`src/rtl/seven_segment_scanner_pkg.sv`:
```
// Purpose: seven-segment pattern constants, segment bus bit order and scan phase type shared by display blocks.
// Latency: n/a (constants and types only).
// Backpressure: n/a.
package seven_segment_scanner_pkg;

   // Segment bus bit order: {a,b,c,d,e,f,g,dp}; bit 7 = a, bit 0 = dp.
   localparam int SEG_W      = 8;
   localparam int SEG_DP_BIT = 0;

   // Active-high abcdefg patterns for each hex digit.
   localparam logic [6:0] SEG_HEX_0 = 7'b1111110;
   localparam logic [6:0] SEG_HEX_1 = 7'b0110000;
   localparam logic [6:0] SEG_HEX_2 = 7'b1101101;
   localparam logic [6:0] SEG_HEX_3 = 7'b1111001;
   localparam logic [6:0] SEG_HEX_4 = 7'b0110011;
   localparam logic [6:0] SEG_HEX_5 = 7'b1011011;
   localparam logic [6:0] SEG_HEX_6 = 7'b1011111;
   localparam logic [6:0] SEG_HEX_7 = 7'b1110000;
   localparam logic [6:0] SEG_HEX_8 = 7'b1111111;
   localparam logic [6:0] SEG_HEX_9 = 7'b1111011;
   localparam logic [6:0] SEG_HEX_A = 7'b1110111;
   localparam logic [6:0] SEG_HEX_B = 7'b0011111;
   localparam logic [6:0] SEG_HEX_C = 7'b1001110;
   localparam logic [6:0] SEG_HEX_D = 7'b0111101;
   localparam logic [6:0] SEG_HEX_E = 7'b1001111;
   localparam logic [6:0] SEG_HEX_F = 7'b1000111;
   localparam logic [6:0] SEG_BLANK = 7'b0000000;

   // Within a digit slot: leading anti-ghosting gap, then the lit portion.
   typedef enum logic {
      PH_BLANK = 1'b0,
      PH_SHOW  = 1'b1
   } phase_t;

endpackage

```
`src/rtl/hex_to_seven_segment.sv`:
```
// Purpose: combinational 4-bit hex to active-high abcdefg segment decode.
// Latency: 0 cycles (pure combinational).
// Backpressure: none.
module hex_to_seven_segment
   import seven_segment_scanner_pkg::*;
(
   input  logic [3:0] hex,
   output logic [6:0] seg
);

   // Table lookup of the glyph for each nibble value.
   always_comb begin
      seg = SEG_BLANK;
      case (hex)
         4'h0: seg = SEG_HEX_0;
         4'h1: seg = SEG_HEX_1;
         4'h2: seg = SEG_HEX_2;
         4'h3: seg = SEG_HEX_3;
         4'h4: seg = SEG_HEX_4;
         4'h5: seg = SEG_HEX_5;
         4'h6: seg = SEG_HEX_6;
         4'h7: seg = SEG_HEX_7;
         4'h8: seg = SEG_HEX_8;
         4'h9: seg = SEG_HEX_9;
         4'hA: seg = SEG_HEX_A;
         4'hB: seg = SEG_HEX_B;
         4'hC: seg = SEG_HEX_C;
         4'hD: seg = SEG_HEX_D;
         4'hE: seg = SEG_HEX_E;
         4'hF: seg = SEG_HEX_F;
      endcase
   end

endmodule

```
`src/rtl/seven_segment_scanner.sv`:
```
// Purpose: time-multiplexed N-digit seven-segment scanner with per-slot blanking gap, frame snapshot and leading-zero blanking.
// Latency: outputs registered, pins follow the internal scan state one cycle later.
// Backpressure: none; free-running scan, inputs sampled only at frame start.
module seven_segment_scanner
   import seven_segment_scanner_pkg::*;
#(
   parameter int N_DIGITS       = 4,
   parameter int REFRESH_DIV    = 3000,
   parameter int BLANK_CYCLES   = 300,
   parameter bit SEG_ACTIVE_LOW = 1'b0,
   parameter bit DIG_ACTIVE_LOW = 1'b1
) (
   input  logic                    clock,
   input  logic                    reset_n,
   input  logic [4*N_DIGITS-1:0]   number,
   input  logic [N_DIGITS-1:0]     dots,
   input  logic                    lz_blank,
   output logic [SEG_W-1:0]        segments,
   output logic [N_DIGITS-1:0]     digit,
   output logic                    frame_start
);

   localparam int CNT_W = $clog2(REFRESH_DIV);
   localparam int IDX_W = (N_DIGITS > 1) ? $clog2(N_DIGITS) : 1;

   // Inactive pin levels; XOR with these converts active-high values to pin polarity.
   localparam logic [SEG_W-1:0]    SEG_OFF = {SEG_W{SEG_ACTIVE_LOW}};
   localparam logic [N_DIGITS-1:0] DIG_OFF = {N_DIGITS{DIG_ACTIVE_LOW}};

   logic [CNT_W-1:0]       cnt_q, cnt_d;
   logic [IDX_W-1:0]       idx_q, idx_d;
   logic [4*N_DIGITS-1:0]  number_sh_q, number_sh_d;
   logic [N_DIGITS-1:0]    dots_sh_q, dots_sh_d;
   logic                   lz_sh_q, lz_sh_d;
   logic [SEG_W-1:0]       segments_q, segments_d;
   logic [N_DIGITS-1:0]    digit_q, digit_d;
   logic                   frame_start_q, frame_start_d;

   logic                   cnt_wrap;
   logic                   snap;
   phase_t                 phase;
   logic [3:0]             cur_nib;
   logic [6:0]             dec_seg;
   logic                   cur_dot;
   logic                   suppress;
   logic [N_DIGITS-1:0]    zero_from;
   logic [SEG_W-1:0]       seg_raw;
   logic [N_DIGITS-1:0]    dig_raw;

   hex_to_seven_segment u_dec (
      .hex (cur_nib),
      .seg (dec_seg)
   );

   // Slot counter, digit index and frame-start snapshot of the inputs.
   always_comb begin
      cnt_wrap = (cnt_q == CNT_W'(REFRESH_DIV - 1));
      cnt_d    = cnt_wrap ? '0 : cnt_q + CNT_W'(1);
      idx_d    = idx_q;
      if (cnt_wrap) begin
         idx_d = (idx_q == IDX_W'(N_DIGITS - 1)) ? '0 : idx_q + IDX_W'(1);
      end
      snap        = (cnt_q == '0) && (idx_q == '0);
      number_sh_d = snap ? number   : number_sh_q;
      dots_sh_d   = snap ? dots     : dots_sh_q;
      lz_sh_d     = snap ? lz_blank : lz_sh_q;
   end

   // zero_from[i]: every nibble from i up to the most significant one is zero.
   always_comb begin
      zero_from             = '0;
      zero_from[N_DIGITS-1] = (number_sh_q[4*N_DIGITS-1 -: 4] == 4'h0);
      for (int i = N_DIGITS - 2; i >= 0; i--) begin
         zero_from[i] = zero_from[i+1] && (number_sh_q[4*i +: 4] == 4'h0);
      end
   end

   // Next pin values for the current slot position, converted to pin polarity.
   always_comb begin
      phase    = (cnt_q < CNT_W'(BLANK_CYCLES)) ? PH_BLANK : PH_SHOW;
      cur_nib  = number_sh_q[{idx_q, 2'b00} +: 4];
      cur_dot  = dots_sh_q[idx_q];
      suppress = lz_sh_q && (idx_q != '0) && zero_from[idx_q];
      seg_raw  = {dec_seg, cur_dot};
      dig_raw  = '0;
      dig_raw[idx_q] = 1'b1;
      if (phase == PH_BLANK) begin
         seg_raw = '0;
         dig_raw = '0;
      end else if (suppress) begin
         // A blanked leading zero keeps only its decimal point, if any.
         seg_raw             = {SEG_BLANK, 1'b0};
         seg_raw[SEG_DP_BIT] = cur_dot;
         if (!cur_dot) begin
            dig_raw = '0;
         end
      end
      segments_d    = seg_raw ^ SEG_OFF;
      digit_d       = dig_raw ^ DIG_OFF;
      frame_start_d = snap;
   end

   // State and output registers; async reset drives all pins inactive immediately.
   always_ff @(posedge clock or negedge reset_n) begin
      if (!reset_n) begin
         cnt_q         <= '0;
         idx_q         <= '0;
         number_sh_q   <= '0;
         dots_sh_q     <= '0;
         lz_sh_q       <= 1'b0;
         segments_q    <= SEG_OFF;
         digit_q       <= DIG_OFF;
         frame_start_q <= 1'b0;
      end else begin
         cnt_q         <= cnt_d;
         idx_q         <= idx_d;
         number_sh_q   <= number_sh_d;
         dots_sh_q     <= dots_sh_d;
         lz_sh_q       <= lz_sh_d;
         segments_q    <= segments_d;
         digit_q       <= digit_d;
         frame_start_q <= frame_start_d;
      end
   end

   assign segments    = segments_q;
   assign digit       = digit_q;
   assign frame_start = frame_start_q;

endmodule
```
`config.mk`:
```
export PLATFORM = ihp-sg13g2
export DESIGN_NAME = seven_segment_scanner
export DESIGN_NICKNAME = d
export VERILOG_FILES = /design/src/rtl/seven_segment_scanner_pkg.sv /design/src/rtl/hex_to_seven_segment.sv /design/src/rtl/seven_segment_scanner.sv
export SDC_FILE = /design/constraint.sdc
export NUM_CORES = 1
export LEC_CHECK = 0
export ABC_AREA = 0
export BUFFER_PORTS_ARGS = -buffer_cell sg13g2_buf_4
export CORE_AREA = 22 22 145 111
export DETAILED_ROUTE_END_ITERATION = 8
export DIE_AREA = 0 0 167 133
export HOLD_SLACK_MARGIN = 0.05
export SETUP_SLACK_MARGIN = 0.4
export SYNTH_ARGS = -nofsm -noshare
export SYNTH_HDL_FRONTEND = slang
export SYNTH_SLANG_ARGS = --single-unit
export TNS_END_PERCENT = 30
```
`constraint.sdc`:
```
create_clock -name clock -period 2.14 [get_ports clock]
set_input_delay 0.107 -clock clock [delete_from_list [all_inputs] [get_ports clock]]
set_output_delay 0.107 -clock clock [all_outputs]
set_load 0.1 [all_outputs]
```
==> flow_summary.json, run 1 <==
{
  "fin_setup_tns_ns": 0,
  "cap_violations": 0,
  "drt_iter0_drc": 65,
  "antenna_cells": 0,
  "synth-xor-area-share_pct": 4.95,
  "die_h_um": 133,
  "worst_slack_ns": 0.663,
  "synth-seq-area-share_pct": 57.3,
  "n_fill_cell": 596,
  "cts_inserted_buffers": 9,
  "drive_above_1_share_pct": 20.0,
  "antenna_found_initial": 0,
  "fmax_mhz": 677,
  "p_leak_nw": 392,
  "io_pins": 36,
  "seqCellArea_mm2": 0.00235,
  "route.detailed.drc": 0,
  "cts_max_level": 3,
  "place.gp.congestion": 0.501,
  "synth_cell_types": 28,
  "synthesis.area_mm2": 0.00410,
  "metal4_length_um": 63,
  "crit_path_start": "idx_q[0]",
  "hold_viol": 0,
  "worstHoldStart": "number[1]",
  "reg2reg_depth": 7,
  "r2r-start": "idx_q[0]",
  "portBuffers": 35,
  "cp-end-kind": "flop",
  "cts.sinks": 48,
  "final.period_utilization_pct": 69.0,
  "post-route-min-period_ns": 1.48,
  "synth.avg_cell_area_um2": 21.8,
  "ant_nets": 0,
  "firstDrtPassIters": 4,
  "initial_core_util_pct": 38.4,
  "grt-ovfl-total": 0,
  "wl_metal3_mm": 3.41,
  "slew_headroom_pct": 88.9,
  "synth_top_cell_by_area": "dfrbpq_1",
  "grt_max_degree": 9,
  "syn_inst": 188,
  "rsz0062_at_grt": "no",
  "synthFlopType": "dfrbpq_1",
  "peakVddDrop_uv": 6120,
  "drv_slew": 0,
  "hpwl_mm": 5.36,
  "die_w_um": 167,
  "drv_fanout": 0,
  "p_per_area_mw_per_mm2": 329,
  "grt_pass1_vias": 1669,
  "cts.path.max_buffers": 2,
  "grt_first_pass_wirelength_mm": 10.7,
  "synth_comb_area_leader": "multiplexers",
  "tritoncts": "built",
  "dp_slack_ns": 0.680,
  "clk_pin_slew_worst_paths_ns": 0.05,
  "nets": 280,
  "synth-seq-cells": 48,
  "die_area_mm2": 0.0222,
  "cp-start-kind": "flop",
  "clk_latency_ns": 0.23,
  "arrival_ns": 1.57,
  "r2r_slack_ns": 0.66,
  "status": "finished, final reports clean",
  "vias_per_cell": 6.21,
  "synthSimpleGateAreaFrac_pct": 13.0,
  "setup_violations": 0,
  "well_tap_count": 0,
  "worstPathMaxFanout": 8,
  "holdCritPathClass": "in2reg",
  "drt-total-wl_mm": 6.93,
  "finalClockSkew_ns": 0.00487,
  "multi_input_area_mm2": 0.00152,
  "root_buffer": "buf_4",
  "vias": 1584,
  "wl_metal2_mm": 3.46,
  "syn_to_final_growth_pct": 21.5,
  "critPathKind": "reg2reg",
  "fp-row-count": 23,
  "wl_per_cell_um": 27.2,
  "netlist.area_leader.share_pct": 57.3,
  "muxShareOfSynthArea_pct": 14.4,
  "synth_warnings": 1,
  "required_ns": 2.23,
  "syn_nets": 211,
  "track_usage_pct": 4.36,
  "postCtsSetupBuffers": 0,
  "worst_pin_slew_ns": 0.278,
  "core_area_mm2": 0.0107,
  "synth.area.top_cells": "dfrbpq_1, mux2_1, mux4_1",
  "synth_compound_area_share_pct": 4.73,
  "hold_depth": 2
}
-- per-stage QoR --
step                utilization [%]  total power, mW  cell area (um2)  std cells  hold WS, ns
floorplan                         -             1.26             4100        188        0.204
global placement               42.8             1.30             4580        229        0.302
detailed placement             42.8             1.30             4580        229        0.303
CTS                            44.1             1.63             4710        238       0.0532
global route                   46.7             1.69             4990        255       0.0508
finish                         46.7             1.64             4990        255       0.0647
-- final cells by class --
class	count	area share, %
multi-input combinational	116	30.5
clock buffer	9	2.62
timing repair buffer	68	18.2
sequential	48	47.2
inverter	14	1.60
-- worst max-delay path, stage by stage, from the launching register on --
cell,delay (ns)
dfrbpq_1,0.20
buf_1,0.16
buf_1,0.22
mux4_1,0.37
inv_2,0.07
nand2_1,0.12
o21ai_1,0.11
a221oi_1,0.08
-- metal layers --
layer,vias up,share of wire [%],GRT usage (%)
Metal5,-,0,0
Metal2,732,50,9.72
Metal3,19,49,7.84
Metal1,833,-,-
Metal4,0,0.91,0.104
-- registers in the layout (all words and copies together) (netlist names) --
signal,count
segments,8
dots_sh_q,4
frame_start,1
cnt_q,12
digit,4
lz_sh_q,1
number_sh_q,16
idx_q,2
-- final timing paths --
path,endpoint
min reg2reg,cnt_q[1]
max reg2reg,segments[6]
max,segments[6]
min,number_sh_q[1]
min in group asynchronous,number_sh_q[4]
max in group asynchronous,digit[1]
-- cell usage after synthesis (all sizes together), types with 3 or more instances --
library cell / n
nand3: 6
buf: 10
a221oi: 6
nor3: 6
and2: 4
nand4: 3
mux2: 22
o21ai: 5
dfrbpq: 48
a21oi: 4
inv: 14
nor2: 18
mux4: 5
xor2: 7
nor4: 6
xnor2: 7
nand2: 8
-- power by group --
group          internal, mW  switching [mW]
clock                 0.154           0.178
combinational        0.0561          0.0339
sequential             1.21         0.00946
total                  1.42           0.221
-- cells by family (layout without fill, tap and decap cells) --
| logic type | Yosys count | after routing |
|---|---|---|
| compound gates | 17 | 17 |
| xor+xnor | 14 | 14 |
| buf+inv | 24 | 91 |
| flops | 48 | 48 |
| mux | 27 | 27 |
| simple gates | 58 | 58 |
-- timing repair --
| item | 4_1_cts | 5_1_grt |
|---|---|---|
| hold endpoints to repair | 0 | 17 |
| hold buffers | 0 | 17 |
| gates resized for setup | 0 | 0 |
-- cells in the final DEF, fill, tap and decap left out --
master         instances
mux4_1                 5
nor2b_1                2
nor4_1                 4
and2_1                 4
nor3_1                 5
a221oi_1               6
or2_1                  2
nor4_2                 2
dlygate4sd3_1         17
dfrbpq_1              48
xor2_1                 7
nand2_1                8
buf_1                 14
and3_1                 2
nand2b_1               1
nand4_1                3
buf_2                  2
nor2_1                18
xnor2_1                7
a21oi_1                4
mux2_1                22
o21ai_1                5
nand3_1                6
buf_4                 44
a21o_1                 2
nor3_2                 1
inv_1                 12
inv_2                  2
No activity file was read; power rests on OpenSTA's default activity.
==> inputs of run 2 (changes only) <==
==> constraint.sdc (replaced) <==
create_clock -name clock -period 1.4 [get_ports clock]
set_input_delay 0.07 -clock clock [delete_from_list [all_inputs] [get_ports clock]]
set_output_delay 0.07 -clock clock [all_outputs]
set_load 0.1 [all_outputs]
==> run 2 against run 1 <==
Compared with the run above: global-route usage grew 0.053 points; highest routed layer unchanged; sequential power grew 52%; sequential cell count is the same; count of clock-buffer cells in the layout is the same; final cell count grew 12%; fmax grew 33%; clock skew grew 0.0039 ns; register-to-register slack lost 0.37 ns; wire length grew 4.1%; sequential share of layout area shrank 3.0 points; total power grew 55%; die area is the same; largest cell class unchanged.
==> flow_summary.json, run 2 (synthesized netlist as in run 1, its figures left out) <==
{
  "hold_viol": 0,
  "critPathKind": "reg2reg",
  "slowest_delay_ns": 0.30,
  "core_area_mm2": 0.0107,
  "initial_core_util_pct": 38.4,
  "final_core_util_pct": 50.2,
  "ant_nets": 0,
  "worst_pin_slew_ns": 0.229,
  "stdcell_count": 285,
  "crit_path_cell_trace": "mux4_1, buf_8, and2_1, nand2_2, o21ai_1, a221oi_1",
  "arrival_ns": 1.20,
  "r2r_slack_ns": 0.29,
  "drive_above_1_share_pct": 27.4,
  "cts.path.max_buffers": 2,
  "route.detailed.drc": 0,
  "layout_commonest_cell": "buf_4",
  "nets": 310,
  "cap_violations": 0,
  "dp_slack_ns": 0.179,
  "drt-total-wl_mm": 7.22,
  "antenna_cells": 0,
  "place.gp.congestion": 0.512,
  "rsz0062_at_grt": "yes",
  "cts_inserted_buffers": 9,
  "track_usage_pct": 4.42,
  "worstHoldStart": "cnt_q[0]",
  "die_h_um": 133,
  "cp-end-kind": "flop",
  "firstDrtPassIters": 4,
  "antenna_found_initial": 0,
  "status": "finished, final reports clean",
  "peakVddDrop_uv": 8350,
  "root_buffer": "buf_4",
  "min_to": "cnt_q[0]",
  "drv_slew": 0,
  "die_area_mm2": 0.0222,
  "vias": 1688,
  "cts_max_level": 3,
  "well_tap_count": 0,
  "cts.sinks": 48,
  "clk_pin_slew_worst_paths_ns": 0.05,
  "io_pins": 36,
  "hpwl_mm": 5.15,
  "mostFrequentLayoutCells": "buf_4, dfrbpq_1, buf_1",
  "worst_slack_ns": 0.294,
  "final.period_utilization_pct": 79.0,
  "cp.depth": 6,
  "grt_max_degree": 9,
  "grt_first_pass_wirelength_mm": 10.9,
  "reg2reg_depth": 6,
  "p_leak_nw": 373,
  "fin_setup_tns_ns": 0,
  "cp-start-kind": "flop",
  "n_fill_cell": 588,
  "portBuffers": 35,
  "r2r-start": "idx_q[1]",
  "tritoncts": "built",
  "grt-ovfl-total": 0,
  "syn_to_final_growth_pct": 30.7,
  "vias_per_cell": 5.92,
  "holdCritPathClass": "reg2reg",
  "hold_depth": 1,
  "fp-row-count": 23,
  "wl_per_cell_um": 25.3,
  "p_per_area_mw_per_mm2": 475,
  "power_mw": 2.55,
  "post-route-min-period_ns": 1.11,
  "finalClockSkew_ns": 0.00879,
  "reg2reg_to": "segments[1]",
  "drv_fanout": 0,
  "worstPathMaxFanout": 8,
  "largest_reg_flops": 16,
  "regMostFlops": "number_sh_q",
  "die_w_um": 167,
  "setup_violations": 0,
  "grt_pass1_vias": 1772,
  "crit_slowest_cell": "mux4_1",
  "clk_latency_ns": 0.23,
  "fmax_mhz": 904,
  "crit_buf_inv": 1,
  "required_ns": 1.49,
  "drt_iter0_drc": 70,
  "dp_cells": 229,
  "slew_headroom_pct": 90.9,
  "critPathTopFamily": "multiplexers"
}
-- run 2: changes by cell type in the layout (fill, tap and decap cells not counted), moves of 4 or more --
cell / change
buf_2: +6
buf_4: +4
buf_1: +13
dfrbpq_2: +8
dfrbpq_1: -8
dlygate4sd3_1: +5
-- run 2: worst max-delay path by stage --
stage	startpoint	to	slack, ns
2_1_floorplan	idx_q[1]	segments[7]	0.36
3_3_place_gp	idx_q[1]	segments[1]	0.19
3_5_place_dp	idx_q[1]	segments[4]	0.18
4_1_cts	idx_q[1]	segments[7]	0.32
5_1_grt	idx_q[1]	segments[1]	0.22
6_report	idx_q[1]	segments[1]	0.29
-- run 2: stage by stage --
| stage | cell area [um2] | hold slack (ns) |
|---|---|---|
| after floorplan | 4120 | 0.167 |
| after global placement | 4590 | 0.265 |
| after detailed placement | 4590 | 0.265 |
| after CTS | 5230 | 0.314 |
| after global routing | 5360 | 0.300 |
| final | 5360 | 0.285 |
-- run 2: cell type report --
class                      count  area (um2)  share of cell area [%]
clock buffer                   9         131                    2.44
timing repair buffer          98        1240                    23.2
multi-input combinational    116        1540                    28.7
inverter                      14        83.5                    1.56
sequential                    48        2370                    44.1
-- run 2: repair_timing --
item	in CTS	in global routing
setup endpoints to repair	41	40
pin swaps	3	10
hold buffers	22	0
setup buffers	13	12
hold endpoints to repair	23	0
gates resized for setup	13	9
gates cloned	0	0
-- run 2: worst reg2reg max path, delay by kind of cell (launching register included) --
kind | cells | stage delay, ns
muxes | 1 | 0.30
DFF | 1 | 0.26
AOI/OAI and AO/OA | 2 | 0.18
buffers and inverters | 1 | 0.11
and+or+nand+nor | 2 | 0.12
-- run 2: power by group --
| part | internal [mW] | switching (mW) |
|---|---|---|
| Clock | 0.236 | 0.286 |
| Combinational | 0.103 | 0.0586 |
| Sequential | 1.85 | 0.0139 |
| Total | 2.19 | 0.358 |
-- run 2: metal layers --
metal   part of all wire, %  wire length, um  global-route usage, %
Metal5                    0                0                      0
Metal4                  1.3               92                      0
Metal3                   49             3520                   8.08
Metal2                   50             3600                   9.76
==> inputs of run 3 (changes only) <==
==> constraint.sdc (replaced) <==
create_clock -name clock -period 1.2 [get_ports clock]
set_input_delay 0.06 -clock clock [delete_from_list [all_inputs] [get_ports clock]]
set_output_delay 0.06 -clock clock [all_outputs]
set_load 0.1 [all_outputs]
==> run 3 against run 2 <==
Compared with the run above: global-route usage grew 0.20 points; first-iteration DRC count up 19%; register-to-register slack worse by 0.21 ns.
==> flow_summary.json, run 3 (synthesized netlist as in run 1, its figures left out) <==
{
  "status": "finished, final reports clean",
  "hpwl_mm": 5.07,
  "crit_path_cell_trace": "buf_8, mux4_1, xor2_1, mux2_1, a221oi_1",
  "wl_per_cell_um": 25.0,
  "cp-end-kind": "flop",
  "tritoncts": "built",
  "vias": 1636,
  "drive_above_1_share_pct": 25.0,
  "portBuffers": 35,
  "mostFrequentLayoutCells": "buf_4, dfrbpq_1, buf_1",
  "worstPathMaxFanout": 3,
  "cts_max_level": 3,
  "cap_violations": 0,
  "grt_pass1_vias": 1864,
  "reg2reg_depth": 5,
  "drv_slew": 0,
  "cts_inserted_buffers": 9,
  "die_w_um": 167,
  "firstDrtPassIters": 4,
  "place.gp.congestion": 0.514,
  "fin_setup_tns_ns": 0,
  "slew_headroom_pct": 91.9,
  "peakVddDrop_uv": 17200,
  "ant_nets": 0,
  "arrival_ns": 1.21,
  "finalClockSkew_ns": 0.00666,
  "clk_pin_slew_worst_paths_ns": 0.05,
  "die_h_um": 133,
  "p_per_area_mw_per_mm2": 559,
  "setup_violations": 0,
  "grt_first_pass_wirelength_mm": 11.4,
  "cts.sinks": 48,
  "antenna_cells": 0,
  "dp_cells": 236,
  "grt_max_degree": 9,
  "final_area_mm2": 0.00542,
  "placement.cell_area_mm2": 0.00468,
  "clk_latency_ns": 0.24,
  "worst_pin_slew_ns": 0.203,
  "fp-row-count": 23,
  "core_area_mm2": 0.0107,
  "route.detailed.drc": 0,
  "hold_viol": 0,
  "hold_depth": 1,
  "min_to": "dots_sh_q[3]",
  "nets": 303,
  "fmax_mhz": 892,
  "regMostFlops": "number_sh_q",
  "worst_slack_ns": 0.0792,
  "drt-total-wl_mm": 7.10,
  "holdCritPathClass": "reg2reg",
  "slowest_delay_ns": 0.26,
  "largest_reg_flops": 16,
  "rsz0062_at_grt": "yes",
  "syn_to_final_growth_pct": 32.2,
  "crit_slowest_cell": "mux4_1",
  "grt-ovfl-total": 0,
  "io_pins": 36,
  "final.period_utilization_pct": 93.4,
  "worstHoldStart": "dots_sh_q[3]",
  "drt_iter0_drc": 83,
  "root_buffer": "buf_4",
  "well_tap_count": 0,
  "layout_commonest_cell": "buf_4",
  "r2r_slack_ns": 0.08,
  "vias_per_cell": 5.76,
  "track_usage_pct": 4.61,
  "stdcell_count": 284,
  "dp_slack_ns": 0.000777,
  "antenna_found_initial": 0,
  "power_mw": 3.03,
  "p_leak_nw": 369,
  "reg2reg_to": "segments[7]",
  "critPathKind": "reg2reg",
  "post-route-min-period_ns": 1.12,
  "required_ns": 1.29,
  "cp-start-kind": "flop",
  "drv_fanout": 0,
  "die_area_mm2": 0.0222,
  "cts.path.max_buffers": 2,
  "initial_core_util_pct": 38.4,
  "r2r-start": "idx_q[1]"
}
==> run 3: repair_timing <==
action / in CTS / in global routing
gates resized for setup: 7 / 9
setup endpoints to repair: 45 / 45
setup buffers: 10 / 1
hold endpoints to repair: 24 / 0
hold buffers: 22 / 0
pin swaps: 1 / 0
==> run 3: how the worst max path moves through the flow <==
stage          startpoint     endpoint  slack (ns)  cells after the start
6_report         idx_q[1]  segments[7]        0.08                      5
5_1_grt          idx_q[1]  segments[2]        0.01                      6
4_1_cts          idx_q[1]  segments[2]        0.08                      5
3_5_place_dp     idx_q[0]  segments[7]      0.0008                      6
3_3_place_gp     idx_q[0]  segments[7]        0.04                      6
2_1_floorplan    idx_q[1]  segments[7]        0.16                      6
==> run 3: critical path: cells and delay by family (launching register included) <==
family / cells / cell delay (ns)
DFF: 1 / 0.23
AOI/OAI and AO/OA: 1 / 0.14
buffers and inverters: 1 / 0.09
xor gates and xnor gates: 1 / 0.13
muxes: 2 / 0.39
==> run 3: report_power, final <==
part | internal (mW) | switching, mW
Combinational | 0.113 | 0.0649
Sequential | 2.15 | 0.0166
Clock | 0.332 | 0.348
Total | 2.60 | 0.429
==> run 3: final cells by class <==
cell class | count | area (um2)
clock buffers | 15 | 174
fillers | 588 | 5260
inverters | 14 | 87.1
multi-input cells | 116 | 1530
flip-flops and latches | 48 | 2360
repair buffers | 91 | 1280
==> run 3: per-stage QoR <==
step	util [%]	hold slack, ns
finish	50.8	0.322
floorplan	-	0.157
CTS	49.7	0.326
global route	50.8	0.337
global placement	43.8	0.255
detailed placement	43.8	0.255
==> run 3: metal layers <==
layer	wire length [um]	global-route usage, %	part of all wire [%]	vias to the layer above
Metal5	0	0	0	-
Metal4	24	0	0.34	0
Metal3	3550	8.28	50	8
Metal2	3530	10.4	50	738
Metal1	-	-	-	890
